$ cat src/rtl/input_vc_buffer.sv
// Receive-side input buffer for one router port: sorts link flits into
// per-VC circular FIFOs, presents the selected VC's head and returns credits.
`ifndef VCHW
`define VCHW 0
`endif
`ifndef DATAW
`define DATAW 7
`endif

module input_vc_buffer #(
    parameter int NUM_VC = 1 << (`VCHW + 1),
    parameter int DEPTH  = 4,
    parameter int PTRW   = $clog2(DEPTH)
) (
    input  logic              clk,
    input  logic              rst,
    input  logic [`DATAW:0]   idata,
    input  logic              ivalid,
    input  logic [`VCHW:0]    ivch,
    input  logic [`VCHW:0]    rd_vch,
    input  logic              rd_en,
    output logic [`DATAW:0]   odata,
    output logic [NUM_VC-1:0] ovc_empty,
    output logic [NUM_VC-1:0] ovc_full,
    output logic              ocredit_valid,
    output logic [`VCHW:0]    ocredit_vch,
    output logic              oovf_err
);
    localparam logic [PTRW:0] FULL_CNT = (PTRW + 1)'(DEPTH);

    logic [`DATAW:0]   mem    [NUM_VC][DEPTH];
    logic [PTRW-1:0]   wr_ptr [NUM_VC];
    logic [PTRW-1:0]   rd_ptr [NUM_VC];
    logic [PTRW:0]     count  [NUM_VC];

    logic              pop_ok;
    logic              wr_ok;
    logic [NUM_VC-1:0] wr_hit;
    logic [NUM_VC-1:0] rd_hit;
    logic              credit_valid;
    logic [`VCHW:0]    credit_vch;
    logic              ovf_err;

    // A write to a full VC is still accepted when that same VC pops this cycle.
    always_comb begin
        wr_hit = '0;
        rd_hit = '0;
        pop_ok = rd_en && (count[rd_vch] != '0);
        wr_ok  = ivalid && ((count[ivch] != FULL_CNT) || (pop_ok && (rd_vch == ivch)));
        if (wr_ok) begin
            wr_hit[ivch] = 1'b1;
        end
        if (pop_ok) begin
            rd_hit[rd_vch] = 1'b1;
        end
    end

    always_ff @(posedge clk) begin
        if (wr_ok) begin
            mem[ivch][wr_ptr[ivch]] <= idata;
        end
    end

    always_ff @(posedge clk) begin
        if (rst) begin
            for (int unsigned v = 0; v < NUM_VC; v++) begin
                wr_ptr[v] <= '0;
                rd_ptr[v] <= '0;
                count[v]  <= '0;
            end
            credit_valid <= 1'b0;
            credit_vch   <= '0;
            ovf_err      <= 1'b0;
        end else begin
            for (int unsigned v = 0; v < NUM_VC; v++) begin
                if (wr_hit[v]) begin
                    wr_ptr[v] <= wr_ptr[v] + PTRW'(1);
                end
                if (rd_hit[v]) begin
                    rd_ptr[v] <= rd_ptr[v] + PTRW'(1);
                end
                if (wr_hit[v] && !rd_hit[v]) begin
                    count[v] <= count[v] + (PTRW + 1)'(1);
                end else if (!wr_hit[v] && rd_hit[v]) begin
                    count[v] <= count[v] - (PTRW + 1)'(1);
                end
            end
            credit_valid <= pop_ok;
            credit_vch   <= pop_ok ? rd_vch : '0;
            if (ivalid && !wr_ok) begin
                ovf_err <= 1'b1;
            end
        end
    end

    always_comb begin
        for (int unsigned v = 0; v < NUM_VC; v++) begin
            ovc_empty[v] = (count[v] == '0);
            ovc_full[v]  = (count[v] == FULL_CNT);
        end
    end

    assign odata         = mem[rd_vch][rd_ptr[rd_vch]];
    assign ocredit_valid = credit_valid;
    assign ocredit_vch   = credit_vch;
    assign oovf_err      = ovf_err;

endmodule

$ cat config.mk
export PLATFORM = ihp-sg13g2
export DESIGN_NAME = input_vc_buffer
export DESIGN_NICKNAME = d
export VERILOG_FILES = /design/src/rtl/input_vc_buffer.sv
export SDC_FILE = /design/constraint.sdc
export NUM_CORES = 1
export LEC_CHECK = 0
export BUFFER_PORTS_ARGS = -buffer_cell sg13g2_buf_2
export CAP_MARGIN = 25
export CORE_MARGIN = 35
export CORE_UTILIZATION = 51
export CTS_BUF_LIST = sg13g2_buf_4
export CTS_CLUSTER_DIAMETER = 80
export DETAILED_ROUTE_END_ITERATION = 7
export PLACE_DENSITY_LB_ADDON = 0.08
export SYNTH_ARGS = -nofsm -noshare
export SYNTH_HDL_FRONTEND = slang
export SYNTH_SLANG_ARGS = --single-unit
$ cat constraint.sdc
create_clock -name clk -period 1.9 [get_ports clk]
set_input_delay 0.19 -clock clk [delete_from_list [all_inputs] [get_ports clk]]
set_output_delay 0.19 -clock clk [all_outputs]
set_load 0.01 [all_outputs]
==> results by group, run 1 <==
Min path
  • Worst Hold Class: input port to flop
  • Hold path cells: 2
  • Start point of the worst min-delay path: rst

Timing
  • Final Critical Period: 1511 ps
  • Clock tree skew after final layout: 4.916 ps
  • Worst-margin pin slew: 734.3 ps
  • Hold Vio Cnt, Final: 0
  • Max_slew headroom: 0.7071
  • Unrepaired setup endpoints after global routing: false
  • Post-route fraction of the period consumed by the critical path: 0.7950
  • Count of pins over their slew limit: 0
  • Post-Route Setup TNS: 0 ps
  • Final setup violation count: 0
  • Number of max-fanout violations in the final report: 1
  • Fin worst setup slack: 389.4 ps
  • Maximum clock frequency: 662.0 MHz

Run
  • Max-cap violations: 0

Critical path
  • Origin of the critical flop-to-flop path: count[1][1]
  • Kind of start point of the critical path: flop
  • Slowest-stage cell, CP: dfrbpq_1
  • Critical Path End: odata[3]
  • CP arrival: 1320 ps
  • Terminus of the critical flop-to-flop path: mem[1][11]
  • CP required: 1710 ps
  • Number of gates on the worst path with buffers counted: 7
  • List of cells traversed by the critical path: buf_2 > buf_1 > a21oi_1 > o21ai_1 > nand3b_1 > o21ai_1 > buf_2
  • Endpoint kind of the worst setup timing path: output pin
  • Critical path startpoint: rd_ptr[0][0]
  • Number of cells on the worst reg-to-reg path: 4
  • Worst Path Class, Setup: flop to output pin
  • Maximum fanout along the worst path: 8
  • Kind of cell adding the most delay to the critical path: buffers and inverters
  • Largest stage delay on the critical path: 250 ps
  • Buf+Inv Stages, Crit Path: 3
  • Reg2reg setup slack: 450 ps

Outcome
  • Run status: finished with violations
  • Violated checks: max-fanout violations

Logic synthesis
  • Post-Syn Instances: 366
  • Distinct cells, synth: 29
  • Synth Area per Inst: 20.12 um2
  • Fraction of the yosys area taken by sequential cells: 0.5389
  • Post-Syn Area: 7363 um2
  • Number of register bits inferred by synthesis: 81
  • Synthesis warning total: 1

Floorplan
  • Taps Inserted: 0
  • Vertical die dimension: 190.2 um
  • Starting density of the core: 0.5236
  • FP Rows: 31
  • I/O Pins: 29
  • Area of the die: 36160 um2
  • Floorplan core area: 14060 um2
  • Die boundary width: 190.2 um

Final layout
  • Area growth syn-to-layout: 14.44%
  • Diode insertion count for antenna repair: 0
  • Fill cell count: 732
  • Combined area of the multi-input logic cells: 3028 um2
  • Share of post-route cells with drive strength above 1: 0.09562
  • Sequential cell area: 3968 um2
  • Count of nets after finishing: 503
  • Leading cell types in the layout, fill and taps excluded: 81 x dfrbpq_1, 81 x tiehi, 77 x mux2_1, 33 x inv_1, 29 x buf_2

Clock network
  • Clock tree root driver cell: buf_4
  • Hold buffer count at cts: 0
  • Clock-pin transition on the worst setup and hold timing paths: 50 ps
  • Maximum root-to-sink buffer count: 2
  • Total clock sinks: 81
  • Post_cts resized: 0
  • TritonCTS clock tree: done
  • Number of buffers added by the clock tree synthesis step: 17
  • Count of buffers added by post-CTS timing repair for setup: 0
  • H-Tree Level Count: 4
  • Clock latency at the later pin of the worst-skew pair: 290 ps

Placement
  • Detailed-placement wirelength estimate: 9442 um
  • Count of buffers from port buffering: 28
  • Placement Setup Slack: 204.2 ps
  • GP Congestion: 0.4955

Routing
  • Detailed-route wire length per cell: 25.21 um
  • Wirelength, routed: 12660 um
  • Drt first pass iters: 4
  • Violation count after the first detailed-route iteration: 130
  • Total vias in the final route: 2839
  • Detailed-route DRC error count: 0
  • Remaining antenna violation count after routing: 0
  • Post-detailed-route via-to-cell ratio: 5.655

Global route
  • Initial antenna violation count: 0
  • Total congestion overflow after global routing: 0
  • Metal4 Resource Use GR: 0.0002399
  • Largest net degree at the start of global routing: 17
  • First-pass GRT wire length: 20030 um
  • Global-route usage over all layers: 0.04838
  • Metal3 track utilization from global routing: 0.07441
  • Metal2 usage in global routing: 0.1240
  • Vias in the first global route: 3067
  • Top Usage Layer GRT: Metal2

Power and ir drop
  • Peak VDD IR: 6651 uV
  • Switching Power: 686.5 uW
  • PD cells: 465.7 nW/um2
  • Internal power summed over all cells: 3237 uW
  • Comb power frac: 0.107
  • Sw frac: 0.1749
  • Clk pwr share: 0.194
  • Static Leak: 0.3914 uW
  • Portion of total power attributed to sequential cells: 0.700
-- worst min-delay path by stage --
stage / slack (ps) / endpoint
6_report: 60 / oovf_err
5_1_grt: 30 / rd_ptr[0][0]
4_1_cts: 50 / rd_ptr[0][0]
3_5_place_dp: 290 / oovf_err
3_3_place_gp: 280 / oovf_err
2_1_floorplan: 280 / ocredit_valid
-- logic make-up (layout without fill, tap and decap cells) --
| kind of cell | after synthesis | count (layout) | synth area share |
|---|---|---|---|
| AOI/OAI and AO/OA | 55 | 55 | 0.07762 |
| xor gates and xnor gates | 4 | 4 | 0.007886 |
| buffers and inverters | 44 | 100 | 0.04879 |
| DFF | 81 | 81 | 0.5389 |
| muxes | 77 | 77 | 0.1897 |
| other | 1 | 81 | 0.0009857 |
| and+or+nand+nor | 104 | 104 | 0.1360 |
-- cells in the mapped netlist (all sizes together) --
master	instances	area, um2
or3	4	50.80
buf	26	261.3
and3	4	50.80
mux2	77	1397
nor3	13	117.9
nor2b	2	18.14
and4	3	43.55
nor2	17	130.6
xnor2	4	58.06
a22oi	1	10.85
inv	18	97.98
nor4	2	21.77
o21ai	27	244.9
dfrbpq	81	3968
a221oi	13	188.7
tiehi	1	7.258
nand2b	9	81.65
nand2	14	101.6
nand4	8	87.09
and2	5	45.36
or4	2	29.03
nand3b	9	114.3
a21oi	14	127.0
or2	1	9.072
nand3	11	99.79
-- metal layers --
layer	routed length (um)	vias up	share of wire
Metal1	-	1558	-
Metal2	7043	1243	0.56
Metal3	5413	38	0.43
Metal4	198	0	0.016
Metal5	0	-	0
-- sequential cells by signal, summed over array words and instances (netlist names) --
signal / flops
mem: 64
count: 6
rd_ptr: 4
wr_ptr: 4
ocredit_valid: 1
ocredit_vch: 1
oovf_err: 1
-- layout make-up --
cell class              count  area share
inverters                  18     0.01163
repair buffers             50     0.04931
clock inverters            15    0.009690
clock buffers              17     0.02929
flip-flops and latches     81      0.4709
multi-input cells         240      0.3594
tie cells                  81     0.06977
-- metrics by stage --
step | total power [uW] | hold WS, ps | instances | instance area (um2) | utilization
detailed placement | 3196 | 290.0 | 470 | 8098 | 0.5759
global placement | 3183 | 277.4 | 470 | 8098 | 0.5759
global route | 4078 | 33.08 | 502 | 8426 | 0.5992
finish | 3924 | 56.80 | 502 | 8426 | 0.5992
floorplan | 3062 | 276.5 | 446 | 7943 | -
CTS | 3949 | 45.06 | 502 | 8426 | 0.5992
-- power by group through the flow --
stage                     Sequential (uW)  Combinational (uW)  Clock [uW]
after floorplan                      2740                 322           0
after detailed placement             2780                 420           0
final                                2750                 419         760
after global placement               2770                 412           0
after CTS                            2750                 424         778
after global routing                 2760                 469         848
Power figures use the tool's default switching activity.
==> inputs of run 2 (changes only) <==
- clock period: 1.9 -> 1.3 ns (I/O delays scaled with it)
==> results by group, run 2 (synthesized netlist as in run 1, its figures left out) <==
Clock network
  • Maximum root-to-sink buffer count: 2
  • Clock tree root driver cell: buf_4
  • Number of buffers added by the clock tree synthesis step: 17
  • Clock latency at the later pin of the worst-skew pair: 290 ps
  • Clock-pin transition on the worst setup and hold timing paths: 50 ps
  • Total clock sinks: 81
  • H-Tree Level Count: 4
  • TritonCTS clock tree: done

Routing
  • Detailed-route DRC error count: 0
  • Detailed-route wire length per cell: 24.39 um
  • Post-detailed-route via-to-cell ratio: 5.562
  • Drt first pass iters: 5
  • Total vias in the final route: 2931
  • Wirelength, routed: 12850 um
  • Violation count after the first detailed-route iteration: 93
  • Remaining antenna violation count after routing: 0

Critical path
  • Number of cells on the worst reg-to-reg path: 6
  • Slowest-stage cell, CP: dfrbpq_2
  • Maximum fanout along the worst path: 8
  • CP arrival: 1200 ps
  • Largest stage delay on the critical path: 200 ps
  • Number of gates on the worst path with buffers counted: 6
  • Kind of cell adding the most delay to the critical path: flip-flops
  • Terminus of the critical flop-to-flop path: mem[1][2]
  • CP required: 1170 ps
  • Reg2reg setup slack: 170 ps
  • Worst Path Class, Setup: flop to output pin
  • Origin of the critical flop-to-flop path: count[1][0]
  • Critical path startpoint: rd_ptr[1][0]
  • Endpoint kind of the worst setup timing path: output pin
  • Top cell by count, worst path: o21ai_1
  • List of cells traversed by the critical path: buf_8 > mux2_2 > o21ai_1 > nand3b_1 > o21ai_1 > buf_2
  • Buf+Inv Stages, Crit Path: 2
  • Kind of start point of the critical path: flop

Power and ir drop
  • Clk pwr share: 0.193
  • Peak VDD IR: 8056 uV
  • PD cells: 661.4 nW/um2
  • Portion of total power attributed to sequential cells: 0.697
  • Internal power summed over all cells: 4748 uW
  • Static Leak: 0.3762 uW
  • Comb power frac: 0.110
  • Sw frac: 0.1748
  • Switching Power: 1006 uW

Floorplan
  • Starting density of the core: 0.5236
  • Vertical die dimension: 190.2 um
  • I/O Pins: 29
  • FP Rows: 31
  • Area of the die: 36160 um2
  • Die boundary width: 190.2 um
  • Floorplan core area: 14060 um2
  • Taps Inserted: 0

Timing
  • Worst-margin pin slew: 259.3 ps
  • Final setup violation count: 7
  • Number of max-fanout violations in the final report: 1
  • Fin worst setup slack: -28.09 ps
  • Max_slew headroom: 0.8966
  • Hold Vio Cnt, Final: 0
  • Unrepaired setup endpoints after global routing: true
  • Maximum clock frequency: 753.0 MHz
  • Count of pins over their slew limit: 0
  • Post-Route Setup TNS: -95.43 ps
  • Clock tree skew after final layout: 7.154 ps
  • Post-route fraction of the period consumed by the critical path: 1.022
  • Final Critical Period: 1328 ps

Final layout
  • Leading cell types in the layout, fill and taps excluded: 81 x tiehi, 79 x dfrbpq_1, 75 x mux2_1, 37 x buf_2, 32 x inv_1
  • Number of flip-flops under the largest register name: 64
  • Diode insertion count for antenna repair: 0
  • Post-Layout Cell Count: 527
  • Core utilization of the finished layout: 0.6187
  • Area growth syn-to-layout: 18.16%
  • Post-route standard cell area excluding fillers: 8700 um2
  • Most common cell after layout, fill and taps aside: tiehi
  • Share of post-route cells with drive strength above 1: 0.1290
  • Count of nets after finishing: 528

Min path
  • Start point of the worst min-delay path: rd_en
  • Hold Crit Endpoint: ocredit_valid
  • Hold path cells: 4
  • Worst Hold Class: input port to flop

Placement
  • Number of placed instances with taps included: 487
  • Placement-stage cell area: 8234 um2
  • GP Congestion: 0.4974
  • Count of buffers from port buffering: 28
  • Detailed-placement wirelength estimate: 9635 um

Outcome
  • Run status: finished with violations
  • Violated checks: max-fanout violations, negative setup slack

Run
  • Max-cap violations: 0

Global route
  • Vias in the first global route: 3122
  • Largest net degree at the start of global routing: 17
  • First-pass GRT wire length: 20320 um
  • Global-route usage over all layers: 0.04894
  • Initial antenna violation count: 0
  • Total congestion overflow after global routing: 0
==> run 2: per-stage QoR <==
step | setup slack (ps) | power, uW | hold slack [ps]
floorplan | 248.2 | 4475 | 216.5
global placement | -62.52 | 4659 | 287.0
detailed placement | -116.3 | 4679 | 280.0
CTS | -69.80 | 5791 | 3.296
global route | -184.7 | 5990 | 63.36
finish | -28.09 | 5754 | 89.84
==> run 2: how the worst max path moves through the flow <==
stage / endpoint
CTS: odata[2]
floorplan: mem[1][16]
detailed placement: mem[1][17]
finish: odata[1]
global placement: mem[1][19]
global route: odata[2]
==> run 2: tightest hold or removal path: stages <==
cell    delay (ps)
buf_2           60
buf_1           80
inv_1           40
nor3_1          30
==> run 2: power groups by stage <==
| stage | clock network, uW | registers, uW | logic (uW) |
|---|---|---|---|
| floorplan | 0 | 4010 | 470 |
| global placement | 0 | 4050 | 608 |
| detailed placement | 0 | 4060 | 620 |
| CTS | 1140 | 4020 | 632 |
| global route | 1250 | 4040 | 705 |
| finish | 1110 | 4010 | 631 |
==> run 2: routing by layer <==
| metal | global-route usage | vias to the layer above | wire length, um |
|---|---|---|---|
| Metal3 | 0.07565 | 55 | 5371 |
| Metal2 | 0.1239 | 1270 | 7176 |
| Metal4 | 0.001320 | 4 | 296 |
| Metal5 | 0 | - | 10 |
| Metal1 | - | 1602 | - |
==> run 2: area by class of cell <==
cell class	instances	area, um2
Clock buffer	17	246.8
Multi-Input combinational cell	240	3039
Fill cell	731	5362
Inverter	18	99.79
Sequential cell	81	3972
Clock inverter	15	81.65
Timing Repair Buffer	75	673.1
Tie cell	81	587.9
==> run 2: repair_timing <==
action                                 in CTS  in global routing
hold buffers                                0                  1
setup buffers                               4                  3
endpoints found under the hold margin       0                  2
setup endpoints to repair                  32                 17
pin swaps                                   6                  3
resized for setup                          12                  2
